[src/rtl/cic_decimator_n.sv]
// cic_decimator_n: N-order CIC decimation filter for a 1-bit sigma-delta bitstream.
//
// Chain: ORDER pipelined integrators run on every enabled input cycle. A frame
// counter marks the decimation event. On that event ORDER comb stages produce
// the decimated sample.
//
// The decimation factor R is sampled from decimation_i at each frame start and
// clamped to 2..MAX_DECIMATION. cfg_err_o flags a clamped frame.
//
// All datapath arithmetic is modulo 2^REGISTER_WIDTH. The CIC wrap property
// keeps the result exact when REGISTER_WIDTH >= ORDER*ceil(log2(MAX_DECIMATION))+1.
//
// Optional build macro:
//   CIC_DECIMATOR_DEBUG_TAP_EN - adds debug_sel_i / debug_tap_o. These expose a
//   registered copy of one integrator (sel 0..3) or one comb delay (sel 4..7).
//   A stage index at or above ORDER reads 0. The filter behaviour is identical
//   whether the macro is defined or not.

module cic_decimator_n #(
    parameter int ORDER          = 3,
    parameter int REGISTER_WIDTH = 24,
    parameter int MAX_DECIMATION = 64,
    parameter int DEC_WIDTH      = 7
) (
    input  logic                      clk_i,
    input  logic                      rstn_i,
    input  logic                      enable_i,
    input  logic                      modulator_data_i,
    input  logic [DEC_WIDTH-1:0]      decimation_i,
`ifdef CIC_DECIMATOR_DEBUG_TAP_EN
    input  logic [2:0]                debug_sel_i,
    output logic [REGISTER_WIDTH-1:0] debug_tap_o,
`endif
    output logic [REGISTER_WIDTH-1:0] cic_data_o,
    output logic                      cic_valid_o,
    output logic                      cic_clk_o,
    output logic                      cfg_err_o
);

    localparam int W = REGISTER_WIDTH;
    localparam logic [DEC_WIDTH-1:0] MAX_DEC = DEC_WIDTH'(MAX_DECIMATION);
    localparam logic [DEC_WIDTH-1:0] MIN_DEC = DEC_WIDTH'(2);
    localparam logic [DEC_WIDTH-1:0] ONE_DEC = DEC_WIDTH'(1);

    // ------------------------------------------------------------------
    // State
    // ------------------------------------------------------------------
    logic [W-1:0]         integ_reg [ORDER];
    logic [W-1:0]         integ_next [ORDER];
    logic [W-1:0]         dly_reg [ORDER];
    logic [W-1:0]         comb_c [ORDER+1];

    logic [DEC_WIDTH-1:0] cnt_reg;
    logic [DEC_WIDTH-1:0] cnt_next;
    logic [DEC_WIDTH-1:0] r_act_reg;
    logic                 cfg_err_reg;

    logic [W-1:0]         data_reg;
    logic                 valid_reg;
    logic                 dclk_reg;

    // ------------------------------------------------------------------
    // Frame control signals
    // ------------------------------------------------------------------
    logic [DEC_WIDTH-1:0] r_clamped;
    logic                 clamp_err;
    logic                 frame_start;
    logic [DEC_WIDTH-1:0] r_eff;
    logic                 frame_last;
    logic                 dclk_next;
    logic                 dec_event;

    // Clamp the requested factor into the supported range 2..MAX_DECIMATION.
    always_comb begin
        r_clamped = decimation_i;
        clamp_err = 1'b0;
        if (decimation_i < MIN_DEC) begin
            r_clamped = MIN_DEC;
            clamp_err = 1'b1;
        end else if (decimation_i > MAX_DEC) begin
            r_clamped = MAX_DEC;
            clamp_err = 1'b1;
        end
    end

    // The factor loaded at frame start already governs the first cycle of the
    // frame. The counter wrap and the decimated clock therefore use it
    // immediately, not one cycle later.
    always_comb begin
        frame_start = (cnt_reg == '0);
        r_eff       = frame_start ? r_clamped : r_act_reg;
        frame_last  = (cnt_reg == (r_eff - ONE_DEC));
        cnt_next    = frame_last ? '0 : (cnt_reg + ONE_DEC);
        dclk_next   = (cnt_next < (r_eff >> 1));
        dec_event   = enable_i && frame_last;
    end

    // Integrator chain: each stage accumulates the previous stage's registered
    // value. This makes the chain pipelined, with no long carry path through
    // all stages.
    always_comb begin
        integ_next[0] = integ_reg[0] + W'(modulator_data_i);
        for (int k = 1; k < ORDER; k++) begin
            integ_next[k] = integ_reg[k] + integ_reg[k-1];
        end
    end

    // Comb chain: a combinational cascade of differences against the delays
    // captured at the previous decimation event.
    always_comb begin
        comb_c[0] = integ_reg[ORDER-1];
        for (int k = 0; k < ORDER; k++) begin
            comb_c[k+1] = comb_c[k] - dly_reg[k];
        end
    end

    // Integrators advance on every enabled cycle.
    always_ff @(posedge clk_i or negedge rstn_i) begin
        if (!rstn_i) begin
            for (int k = 0; k < ORDER; k++) begin
                integ_reg[k] <= '0;
            end
        end else if (enable_i) begin
            for (int k = 0; k < ORDER; k++) begin
                integ_reg[k] <= integ_next[k];
            end
        end
    end

    // Comb delays capture their stage inputs only on a decimation event.
    always_ff @(posedge clk_i or negedge rstn_i) begin
        if (!rstn_i) begin
            for (int k = 0; k < ORDER; k++) begin
                dly_reg[k] <= '0;
            end
        end else if (dec_event) begin
            for (int k = 0; k < ORDER; k++) begin
                dly_reg[k] <= comb_c[k];
            end
        end
    end

    // Frame counter, factor latch and decimated clock. All of these hold
    // while enable_i is low.
    always_ff @(posedge clk_i or negedge rstn_i) begin
        if (!rstn_i) begin
            cnt_reg     <= '0;
            r_act_reg   <= MAX_DEC;
            cfg_err_reg <= 1'b0;
            dclk_reg    <= 1'b0;
        end else if (enable_i) begin
            cnt_reg  <= cnt_next;
            dclk_reg <= dclk_next;
            if (frame_start) begin
                r_act_reg   <= r_clamped;
                cfg_err_reg <= clamp_err;
            end
        end
    end

    // Output sample and its one-cycle strobe. The strobe defaults low every
    // cycle, so a stalled event cycle cannot repeat a pulse.
    always_ff @(posedge clk_i or negedge rstn_i) begin
        if (!rstn_i) begin
            data_reg  <= '0;
            valid_reg <= 1'b0;
        end else begin
            valid_reg <= 1'b0;
            if (dec_event) begin
                data_reg  <= comb_c[ORDER];
                valid_reg <= 1'b1;
            end
        end
    end

    assign cic_data_o  = data_reg;
    assign cic_valid_o = valid_reg;
    assign cic_clk_o   = dclk_reg;
    assign cfg_err_o   = cfg_err_reg;

`ifdef CIC_DECIMATOR_DEBUG_TAP_EN
    // Debug tap: pad both stage arrays to four entries so that every selector
    // value is defined. Stages that do not exist read as zero.
    logic [W-1:0] int_pad [4];
    logic [W-1:0] dly_pad [4];
    logic [W-1:0] tap_next;
    logic [W-1:0] tap_reg;

    for (genvar gi = 0; gi < 4; gi++) begin : g_tap_pad
        if (gi < ORDER) begin : g_live
            assign int_pad[gi] = integ_reg[gi];
            assign dly_pad[gi] = dly_reg[gi];
        end else begin : g_absent
            assign int_pad[gi] = '0;
            assign dly_pad[gi] = '0;
        end
    end

    // Select the tapped stage: bit 2 chooses the delays, the low bits the stage.
    always_comb begin
        tap_next = int_pad[debug_sel_i[1:0]];
        if (debug_sel_i[2]) begin
            tap_next = dly_pad[debug_sel_i[1:0]];
        end
    end

    // The tap register runs every cycle, independent of enable_i.
    always_ff @(posedge clk_i or negedge rstn_i) begin
        if (!rstn_i) begin
            tap_reg <= '0;
        end else begin
            tap_reg <= tap_next;
        end
    end

    assign debug_tap_o = tap_reg;
`endif

endmodule

[config.mk]
export PLATFORM = asap7
export DESIGN_NAME = cic_decimator_n
export DESIGN_NICKNAME = d
export VERILOG_FILES = /design/src/rtl/cic_decimator_n.sv
export SDC_FILE = /design/constraint.sdc
export NUM_CORES = 1
export LEC_CHECK = 0
export BUFFER_PORTS_ARGS = -buffer_cell BUFx2_ASAP7_75t_R
export CORE_MARGIN = 1
export CORE_UTILIZATION = 55
export CORNER = TC
export DETAILED_ROUTE_END_ITERATION = 10
export GPL_TIMING_DRIVEN = 0
export PLACE_DENSITY = 0.76
export SYNTH_ARGS = -nofsm -noshare
export SYNTH_HDL_FRONTEND = slang
export SYNTH_SLANG_ARGS = --single-unit
[constraint.sdc]
# times in ps, capacitances in fF
create_clock -name clk_i -period 695 [get_ports clk_i]
set_input_delay 104.25 -clock clk_i [delete_from_list [all_inputs] [get_ports clk_i]]
set_output_delay 104.25 -clock clk_i [all_outputs]
set_load 5 [all_outputs]
After elaboration in Yosys (flattened, before gate mapping)
Cells that the tools add are included.
Word-level totals
  bits of input ports: 11
  bits in registers: 185
Operators by class
  mux-type cells: 7
  add/sub/neg operators: 8
  reductions and logical operators: 3
  eq/ne operators: 1
  $lt $le $gt $ge: 3
Operator list (count)
  24-bit subtractor: 3
  24-bit adder: 2
  7-bit 2-to-1 mux: 4
  24-bit by 1-bit adder with 24-bit output: 1
  7-bit by 1-bit adder with 7-bit output, second input constant: 1
  7-bit equality test: 1
  7-bit greater-than comparator, second input constant: 1
  7-bit logical NOT: 1
  7-bit by 2-bit < comparator with 1-bit output, second input constant: 1
  7-bit by 6-bit < comparator with 1-bit output: 1
  7-bit by 1-bit subtractor with 7-bit output, second input constant: 1
  1-bit 2-to-1 mux: 3
  2-bit AND reduction: 1
  1-bit logical AND: 1

Depth between registers and ports, before layout
Gate-level depths: netlist of run 1.
  word-level depth: 8
  gate-level depth with buffers: 26
  gate-level depth less buffers: 26

Least setup slack after synthesis of run 1
No wires, ideal clock.
  path type: reg2reg
  start: register integ_reg[48] in the netlist's numbering
  end: register integ_reg[47] in the netlist's numbering
  slack: -56.1 ps
  path buffers: 0
  arrival: 742.4 ps
  required time: 686.3 ps
  stages on the path, launching flop included: 25
  library setup time: 8.7 ps
  cells stage by stage: DFFASRHQNx1 -> NOR2x1 -> FAx1 -> INVx1 -> FAx1 -> INVx1 -> FAx1 -> INVx1 -> FAx1 -> MAJx2 -> AO221x1 -> AO21x1 -> AO221x1 -> OA211x2 -> OA211x2 -> OR5x1 -> AO32x1 -> OA211x2 -> MAJx2 -> MAJx2 -> MAJx2 -> MAJx2 -> XOR2x2 -> AND2x2 -> XNOR2x2
Between the ends
  word-level cells in the longest chain between the ends: 1
Ends and longest elaborated chain
  from (decl): RTL line 48  | logic [W-1:0] integ_reg [ORDER];
  from (signal, indexed assignment): RTL line 125  | integ_reg[k] <= integ_next[k];
  24-bit adder: RTL line 104  | integ_next[k] = integ_reg[k] + integ_reg[k-1];
Every way passes these cells.
A chain may end at the register's enable or synchronous reset.

Worst setup path after layout of run 1
  start: register integ_reg[24] in the netlist's numbering
  end: register integ_reg[47] in the netlist's numbering
Same word-level chain as after synthesis.

==> key figures, run 1 <==
Yosys
  • Synthesized area per cell: 0.1341 µm²
  • Fraction of registers with async set/reset: 1.000
  • Top_reg_cell synth: DFFASRHQNx1
  • Yosys warns: 1
  • Post-synthesis simple-gate area fraction: 0.2411
  • Yosys cell types: 53
  • Compound-Gate Fraction of Synth Area: 0.2529
  • Post-synth top area cell: DFFASRHQNx1
  • Adder-cell area share of the yosys netlist: 0.04362
  • Post-synthesis cell area: 253.4 µm²
  • Synth area leaders: DFFASRHQNx1 (28%), XNOR2x2 (7.8%), AND2x2 (5.6%), XOR2x2 (4.6%), AO21x1 (4.4%)
  • Yosys reg bits: 185
  • Post-Synthesis Cells: 1890
  • Xor and xnor area share after synthesis: 0.1302
  • Post-synth top cells: DFFASRHQNx1 (185), AND2x2 (161), INVx1 (138), AO21x1 (127), XNOR2x2 (124)
  • Most numerous cell in the Yosys netlist: DFFASRHQNx1
  • Largest family of logic cells by synthesized area: compound AO/OA/AOI/OAI gates
  • Synth top area share: 0.2768
  • Seq/Total Area, Yosys: 0.2768

Clock network
  • Clk slew on worst S/H paths: 14 ps
  • Root buffer cell: BUFx8
  • Max H-tree Level: 4
  • CTS tree: done
  • Clk Latency, worst-skew pair: 85 ps
  • TritonCTS Buffers: 17
  • CTS Buffer Depth: 2
  • CTS sink count: 185

Global routing
  • GRT Util Overall: 0.1084
  • Pin count of the biggest net entering global routing: 68
  • Grt ovf: 0
  • Vias in the first global route: 16170
  • First-pass GRT wire length: 7906 µm

STA
  • Final clock skew: 8.345 ps
  • RSZ-0062 raised after global routing: yes
  • Measured slew at the worst slew-check pin: 145.7 ps
  • Fin. max-slew vios: 0
  • Clock period minus worst slack: 761.1 ps
  • Setup TNS: -535.1 ps
  • Fin worst setup slack: -66.07 ps
  • Final hold violation count: 0
  • Fmax: 1314 MHz
  • Slew headroom: 0.5445
  • Endpoints failing setup: 14
  • Period utilisation layout: 1.095

Setup path
  • FF-to-FF setup slack: -66 ps
  • CP max FO: 4
  • R2r startpoint: integ_reg[24]
  • Critical path endpoint category: flip-flop
  • Critical path class: reg2reg
  • R2R cell count: 24
  • Crit path DAT: 836 ps
  • Crit Reg-Reg Endpoint: integ_reg[47]
  • Data required, critical path: 770 ps
  • Element type at the critical path start: flip-flop

Layout
  • N_diodes: 0
  • Nets@finish: 2201
  • Layout fillers: 2299
  • Share of cells above drive strength 1: 0.4201
  • Max FFs per register: 72
  • Area grow syn2layout: 11.46%
  • Post-Layout Cell Count: 2348

Detailed routing
  • Pre-Repair DR Iteration Count: 4
  • Drt drc: 0
  • DR vias: 18250
  • Routed Wire Length: 4927 µm
  • DRT antenna net count: 0
  • Initial DRC Count: 456
  • WL/cell: 2.098 µm
  • Via/cell ratio: 7.770

Run status
  • Failing checks: negative setup slack
  • Status: finished with violations

Placed design
  • DP Cell Count: 2272
  • IO Port Bufs: 37
  • Routability cong.: 0.5888
  • DP Worst Slack: -97.98 ps
  • HPWL after DPL: 3797 µm

Run
  • Max-cap violations: 0

Die
  • Full die area: 550.5 µm²
  • Die width: 23.46 µm
  • Initial Util: 0.5555
  • Core Area: 456.1 µm²
  • I/O pin cnt: 38
  • Die height: 23.46 µm
  • Row cnt: 79

Min path
  • Min-delay worst type: in2async
-- cells by family (layout without fill, tap and decap cells) --
family | after synthesis | count (layout)
other | 1 | 185
adder cells (fa/ha/maj) | 77 | 77
AO/OA/AOI/OAI | 515 | 515
AND/OR/NAND/NOR | 667 | 667
buffers and inverters | 240 | 356
flip-flops | 185 | 185
XOR/XNOR | 205 | 205
-- per-layer routing --
metal  global-route usage  wire length [µm]
M6                      0                 0
M5                0.01720                49
M4                0.02217               443
M7                      0                 0
M3                 0.2284              2580
M2                 0.2600              1853
-- metrics by stage --
| step | area, µm² | hold WS (ps) | utilization |
|---|---|---|---|
| CTS | 280.7 | 31.13 | 0.6155 |
| detailed placement | 270.1 | 57.58 | 0.5922 |
| floorplan | 261.4 | 54.09 | - |
| global placement | 268.8 | 56.72 | 0.5892 |
| finish | 282.4 | 38.41 | 0.6191 |
| global route | 282.4 | 32.46 | 0.6191 |
-- cells in the final DEF (no fill, tap or decap), types with 19 or more instances in the layout --
cell | netlist | final
AND4x1 | 29 | 29
AOI21x1 | 34 | 34
AOI211x1 | 21 | 21
NOR2x1 | 70 | 69
XNOR2x2 | 124 | 124
OA211x2 | 33 | 33
OR2x2 | 65 | 65
OAI21x1 | 43 | 43
AO22x1 | 19 | 19
OR3x1 | 95 | 95
OA21x2 | 106 | 106
TIEHIx1 | 1 | 185
INVx1 | 138 | 136
BUFx2 | 81 | 117
AO21x1 | 127 | 125
OR4x1 | 35 | 35
MAJx2 | 64 | 64
NAND2x1 | 120 | 120
AND2x2 | 161 | 159
XOR2x2 | 73 | 73
BUFx3 | 11 | 55
AO221x1 | 34 | 33
DFFASRHQNx1 | 185 | 185
AND3x1 | 57 | 55
-- timing repair --
item | CTS | global route
pin swaps | 47 | 22
endpoints found under the setup margin | 19 | 21
hold buffers | 0 | 0
setup buffers | 30 | 14
endpoints found under the hold margin | 0 | 0
gates resized for setup | 2 | 10
-- cell type report --
class / count / area [µm²] / area share
repair buffers: 84 / 7.902 / 0.02798
inverters: 142 / 6.328 / 0.02241
clock inverters: 12 / 2.129 / 0.007538
clock buffers: 20 / 5.832 / 0.02065
well taps: 158 / 4.607 / 0.01631
tie cells: 185 / 8.092 / 0.02865
flip-flops and latches: 185 / 70.13 / 0.2483
plain buffers: 98 / 7.713 / 0.02731
multi-input cells: 1464 / 169.7 / 0.6008
-- worst max-delay path: stages (launching register included) --
cell and delay, ps:
DFFASRHQNx1 65, NOR2x1 20, FAx1 20, INVx1 17
FAx1 19, INVx1 18, FAx1 19, INVx1 18
FAx1 25, MAJx2 36, AO221x1 37, AO21x1 28
AO221x1 29, OA211x2 37, OA211x2 42, OR5x1 47
AO32x1 28, OA211x2 40, MAJx2 30, MAJx2 30
MAJx2 30, MAJx2 29, XOR2x2 34, AND2x2 20
XNOR2x2 34
-- worst max path at each step --
stage | endpoint | slack, ps | depth (start not counted) | from
final | integ_reg[47] | -66 | 24 | integ_reg[24]
after global routing | integ_reg[47] | -90 | 24 | integ_reg[24]
after CTS | integ_reg[47] | -72 | 24 | integ_reg[24]
after detailed placement | cic_data_o[21] | -98 | 21 | comb_c[72]
after global placement | cic_data_o[21] | -90 | 21 | comb_c[72]
after floorplan | integ_reg[47] | -56 | 24 | integ_reg[48]
Power of run 1 is not shown: default switching activity piles up to over one toggle a cycle in this logic, so the estimate is an artifact.
==> run 2: changes to the inputs <==
CORE_UTILIZATION = 40   (was 55)
PLACE_DENSITY = unset   (was 0.76)
RECOVER_POWER = 50   (was unset)
==> run 2 against run 1 <==
The flow finishes with violations (max-slew violations, negative setup slack). Via count down 1.0%. First-iteration DRC count up 20%. Worst setup slack worse by 14 ps. Fmax down 1.8%. Hold slack better by 15 ps. Cell area up 0.43%. Utilization down 16 points. Sequential cell count unchanged. Largest cell class unchanged. Die area up 34%. Global-route usage down 2.4 points. Critical path depth down 2.
==> key figures, run 2 (synthesis gave the netlist of run 1 again) <==
Global routing
  • First-pass GRT wire length: 8070 µm
  • Vias in the first global route: 16000
  • GRT Util Overall: 0.08431
  • Grt ovf: 0
  • Pin count of the biggest net entering global routing: 75

Clock network
  • CTS tree: done
  • CTS sink count: 185
  • CTS Buffer Depth: 2
  • Root buffer cell: BUFx8
  • Max H-tree Level: 4
  • Hold_buf cts: 0
  • Clk slew on worst S/H paths: 17 ps
  • Clk Latency, worst-skew pair: 86 ps
  • TritonCTS Buffers: 17

Setup path
  • R2R cell count: 22
  • Critical path endpoint: cic_data_o[21]
  • Critical Path Source: dly_reg[48]
  • Element type at the critical path start: flip-flop
  • Critical path endpoint category: flip-flop
  • CP max FO: 4
  • Critical path class: reg2reg
  • Crit path DAT: 837 ps
  • Crit Reg-Reg Endpoint: cic_data_o[21]
  • R2r startpoint: dly_reg[48]
  • CP max-delay cell: DFFASRHQNx1
  • Data required, critical path: 757 ps
  • FF-to-FF setup slack: -80 ps
  • Crit-path cells: INVx1, AND2x2, FAx1, INVx1, FAx1, FAx1, INVx1, NAND2x1, AO32x1, OA31x2, AOI21x1, OA211x2, OR2x2, AO221x2, XOR2x2, OA211x2, AO221x1, OA211x2, OA21x2, AO32x1, XOR2x2, OA21x2
  • Slowest Stage Delay on Critical Path: 66 ps

Detailed routing
  • WL M3: 2694 µm
  • DR vias: 18060
  • M2 WL: 2149 µm
  • WL/cell: 2.133 µm
  • Via/cell ratio: 7.446
  • Initial DRC Count: 545
  • Drt drc: 0
  • DRT antenna net count: 0
  • M4 Wirelength: 276 µm
  • Pre-Repair DR Iteration Count: 6
  • Routed Wire Length: 5175 µm

STA
  • Measured slew at the worst slew-check pin: 352.9 ps
  • Slew headroom: -0.1027
  • Setup TNS: -793.7 ps
  • Final hold violation count: 0
  • Period utilisation layout: 1.115
  • Fmax: 1290 MHz
  • Fin. max-slew vios: 124
  • RSZ-0062 raised after global routing: yes
  • Fin worst setup slack: -79.99 ps
  • Endpoints failing setup: 17
  • Clock period minus worst slack: 775.0 ps
  • Final clock skew: 9.106 ps

Placed design
  • Placed Area: 271.8 µm²
  • HPWL after DPL: 3969 µm
  • Routability cong.: 0.5611
  • IO Port Bufs: 37
  • DP Cell Count: 2344

Die
  • Full die area: 738.0 µm²
  • Die height: 27.17 µm
  • Core Area: 623.7 µm²
  • I/O pin cnt: 38
  • Row cnt: 92
  • Initial Util: 0.4062
  • Die width: 27.17 µm

Layout
  • N_diodes: 0
  • Post-route cell area: 283.6 µm²
  • Fin util: 0.4547
  • Layout fillers: 3197
  • Most frequent cells in the layout: DFFASRHQNx1 (185), TIEHIx1 (185), AND2x2 (160), INVx1 (137), AO21x1 (125)
  • Share of cells above drive strength 1: 0.4210
  • Post-Layout Cell Count: 2426
  • Area grow syn2layout: 11.94%
  • Register area: 70.13 µm²
  • Max FFs per register: 72
  • Multi-input gate area: 169.5 µm²
  • Nets@finish: 2206

Min path
  • Min-delay worst type: in2reg

Run status
  • Failing checks: max-slew violations, negative setup slack
  • Status: finished with violations

Run
  • Max-cap violations: 0
run 2: per-layer routing:
metal,up-vias,GRT usage,part of all wire
M7,-,0,0
M6,0,0,0
M5,0,0.01516,0.011
M4,44,0.01512,0.053
M3,606,0.1772,0.52
M2,10410,0.2010,0.42
M1,7003,-,-
run 2: final cells by class:
cell class              instances  area share
clock buffers                  19     0.02005
clock inverters                13    0.007659
tie cells                     185     0.02853
inverters                     142     0.02226
flip-flops and latches        185      0.2473
well taps                     231     0.02375
plain buffers                  98     0.02719
repair buffers                 89     0.02581
multi-input cells            1464      0.5975
run 2: stage by stage:
step           hold slack, ps  setup WS (ps)
2_1_floorplan           54.09         -56.06
3_3_place_gp            56.23         -100.3
3_5_place_dp            56.60         -105.7
4_1_cts                 16.71         -72.98
5_1_grt                 47.60         -104.8
6_report                52.98         -79.99
run 2: repair_timing:
| action | in CTS | in global routing |
|---|---|---|
| gates resized for setup | 5 | 4 |
| setup buffers | 30 | 21 |
| endpoints found under the setup margin | 20 | 21 |
| pin swaps | 47 | 54 |
run 2: worst max-delay path: cells and delay by family (launching register included):
kind | cells | cell delay [ps]
simple gates | 3 | 66
compound gates | 11 | 339
buf+inv | 3 | 70
fa+ha+maj | 3 | 143
flops | 1 | 66
xor+xnor | 2 | 66
run 2: worst min path at each step:
stage | startpoint | end | slack, ps | depth (start not counted)
floorplan | r_act_reg[1] | r_act_reg[1] | 54 | 1
global placement | r_act_reg[1] | r_act_reg[1] | 56 | 1
detailed placement | r_act_reg[1] | r_act_reg[1] | 57 | 1
CTS | rstn_i | r_act_reg[4] | 17 | 1
global route | decimation_i[6] | r_act_reg[4] | 48 | 3
finish | decimation_i[6] | r_act_reg[6] | 53 | 2
Power of run 2 is left out for the same reason.
==> run 3: changes to the inputs <==
REMOVE_ABC_BUFFERS = 1   (was unset)
==> run 3 against run 2 <==
The flow still finishes with violations (max-slew violations, negative setup slack). Sequential share of layout area is 0.38 points higher. Hold slack better by 1.0 ps. Wire length shrank 9.7%. Sequential cell count unchanged. Worst setup slack better by 13 ps. Fmax up 1.7%. Critical path type unchanged. Largest cell class unchanged.
==> key figures, run 3 (synthesis gave the netlist of run 1 again) <==
Min path
  • Min-delay worst type: in2reg
  • Worst hold start: decimation_i[6]
  • Hold Crit Depth: 2
  • WHS Endpoint: r_act_reg[6]

Layout
  • N_diodes: 0
  • Area grow syn2layout: 10.25%
  • Post-Layout Cell Count: 2355
  • Most frequent cells in the layout: DFFASRHQNx1 (185), TIEHIx1 (185), AND2x2 (161), INVx1 (134), AO21x1 (127)
  • Fin util: 0.4478
  • Multi-input gate area: 169.4 µm²
  • Register area: 70.13 µm²
  • Layout fillers: 3088
  • Nets@finish: 2135
  • Share of cells above drive strength 1: 0.4025
  • Max FFs per register: 72

STA
  • Final clock skew: 9.272 ps
  • Period utilisation layout: 1.097
  • RSZ-0062 raised after global routing: yes
  • Clock period minus worst slack: 762.2 ps
  • Endpoints failing setup: 13
  • Fmax: 1312 MHz
  • Final hold violation count: 0
  • Min Hold Slack: 54.03 ps
  • Fin worst setup slack: -67.18 ps
  • Slew headroom: -0.1100
  • Fin. max-slew vios: 106
  • Setup TNS: -517.5 ps
  • Measured slew at the worst slew-check pin: 355.2 ps

Detailed routing
  • Pre-Repair DR Iteration Count: 4
  • Via/cell ratio: 7.507
  • DR vias: 17680
  • DRT antenna net count: 0
  • Routed Wire Length: 4673 µm
  • WL/cell: 1.984 µm
  • Drt drc: 0
  • Initial DRC Count: 352

Run status
  • Status: finished with violations
  • Failing checks: max-slew violations, negative setup slack

Die
  • Initial Util: 0.4062
  • Row cnt: 92
  • Full die area: 738.0 µm²
  • I/O pin cnt: 38
  • Die width: 27.17 µm
  • Die height: 27.17 µm
  • Core Area: 623.7 µm²

Clock network
  • Max H-tree Level: 4
  • Clk Latency, worst-skew pair: 86 ps
  • CTS tree: done
  • CTS sink count: 185
  • CTS Buffer Depth: 2
  • Clk slew on worst S/H paths: 15 ps
  • TritonCTS Buffers: 17
  • Root buffer cell: BUFx8

Setup path
  • Critical path endpoint category: flip-flop
  • CP max FO: 4
  • Critical path class: reg2reg
  • R2R cell count: 24
  • R2r startpoint: integ_reg[24]
  • Data required, critical path: 768 ps
  • FF-to-FF setup slack: -67 ps
  • Crit Reg-Reg Endpoint: integ_reg[47]
  • Crit path DAT: 836 ps
  • Element type at the critical path start: flip-flop

Placed design
  • HPWL after DPL: 3339 µm
  • Routability cong.: 0.5400
  • IO Port Bufs: 37
  • DP Cell Count: 2252

Global routing
  • Pin count of the biggest net entering global routing: 67
  • Vias in the first global route: 15710
  • First-pass GRT wire length: 7533 µm
  • GRT Util Overall: 0.07650
  • Grt ovf: 0

Run
  • Max-cap violations: 0
## run 3: cell types whose count changed in the layout (fill, tap and decap cells not counted), moves of 2 or more
cell,before,now
BUFx3,58,69
CKINVDCx5p33,2,0
INVx8,0,3
BUFx6f,7,1
AO21x1,125,127
AO21x2,4,2
INVx3,1,3
INVx2,4,6
INVx4,5,3
INVx1,137,134
BUFx2,121,39
BUFx16f,16,21
## run 3: area by class of cell
| class | instances | share of cell area |
|---|---|---|
| clock buffers | 18 | 0.01963 |
| clock inverters | 14 | 0.007829 |
| inverters | 142 | 0.02286 |
| multi-input cells | 1465 | 0.6066 |
| flip-flops and latches | 185 | 0.2511 |
| well taps | 231 | 0.02411 |
| tie cells | 185 | 0.02897 |
| repair buffers | 115 | 0.03899 |
## run 3: worst max-delay path by stage
stage,start,to,cells after the start
after detailed placement,comb_c[72],cic_data_o[21],21
after CTS,dly_reg[48],cic_data_o[20],21
after floorplan,cnt_reg[0],cic_data_o[14],13
after global placement,decimation_i[5],cic_data_o[14],13
after global routing,integ_reg[24],integ_reg[47],24
final,integ_reg[24],integ_reg[47],24
## run 3: routing by layer
layer | up-vias | wire length, µm | track usage
M3 | 569 | 2427 | 0.1588
M1 | 6861 | - | -
M2 | 10190 | 1930 | 0.1827
M4 | 58 | 256 | 0.01591
M6 | 0 | 0 | 0
M5 | 0 | 58 | 0.01381
M7 | - | 0 | 0
## run 3: per-stage QoR
stage | setup slack [ps] | instance area [µm²]
floorplan | -342.9 | 253.7
global placement | -600.1 | 263.1
detailed placement | -105.8 | 266.0
CTS | -78.46 | 277.2
global route | -87.50 | 279.3
finish | -67.18 | 279.3
## run 3: worst max-delay path: stages (launching register included)
cell         delay [ps]
DFFASRHQNx1          66
NOR2x1               20
FAx1                 20
INVx1                17
FAx1                 19
INVx1                17
FAx1                 19
INVx1                18
FAx1                 25
MAJx2                36
AO221x1              37
AO21x1               28
AO221x1              29
OA211x2              37
OA211x2              42
OR5x1                48
AO32x1               29
OA211x2              41
MAJx2                30
MAJx2                30
MAJx2                29
MAJx2                28
XOR2x2               33
AND2x2               20
XNOR2x2              35
## run 3: repair_timing
item	in CTS	in global routing
cloned	1	0
hold buffers	0	0
endpoints found under the setup margin	100	51
resized for setup	7	5
setup buffers	37	33
pin swaps	48	45
Power of run 3 is left out for the same reason.
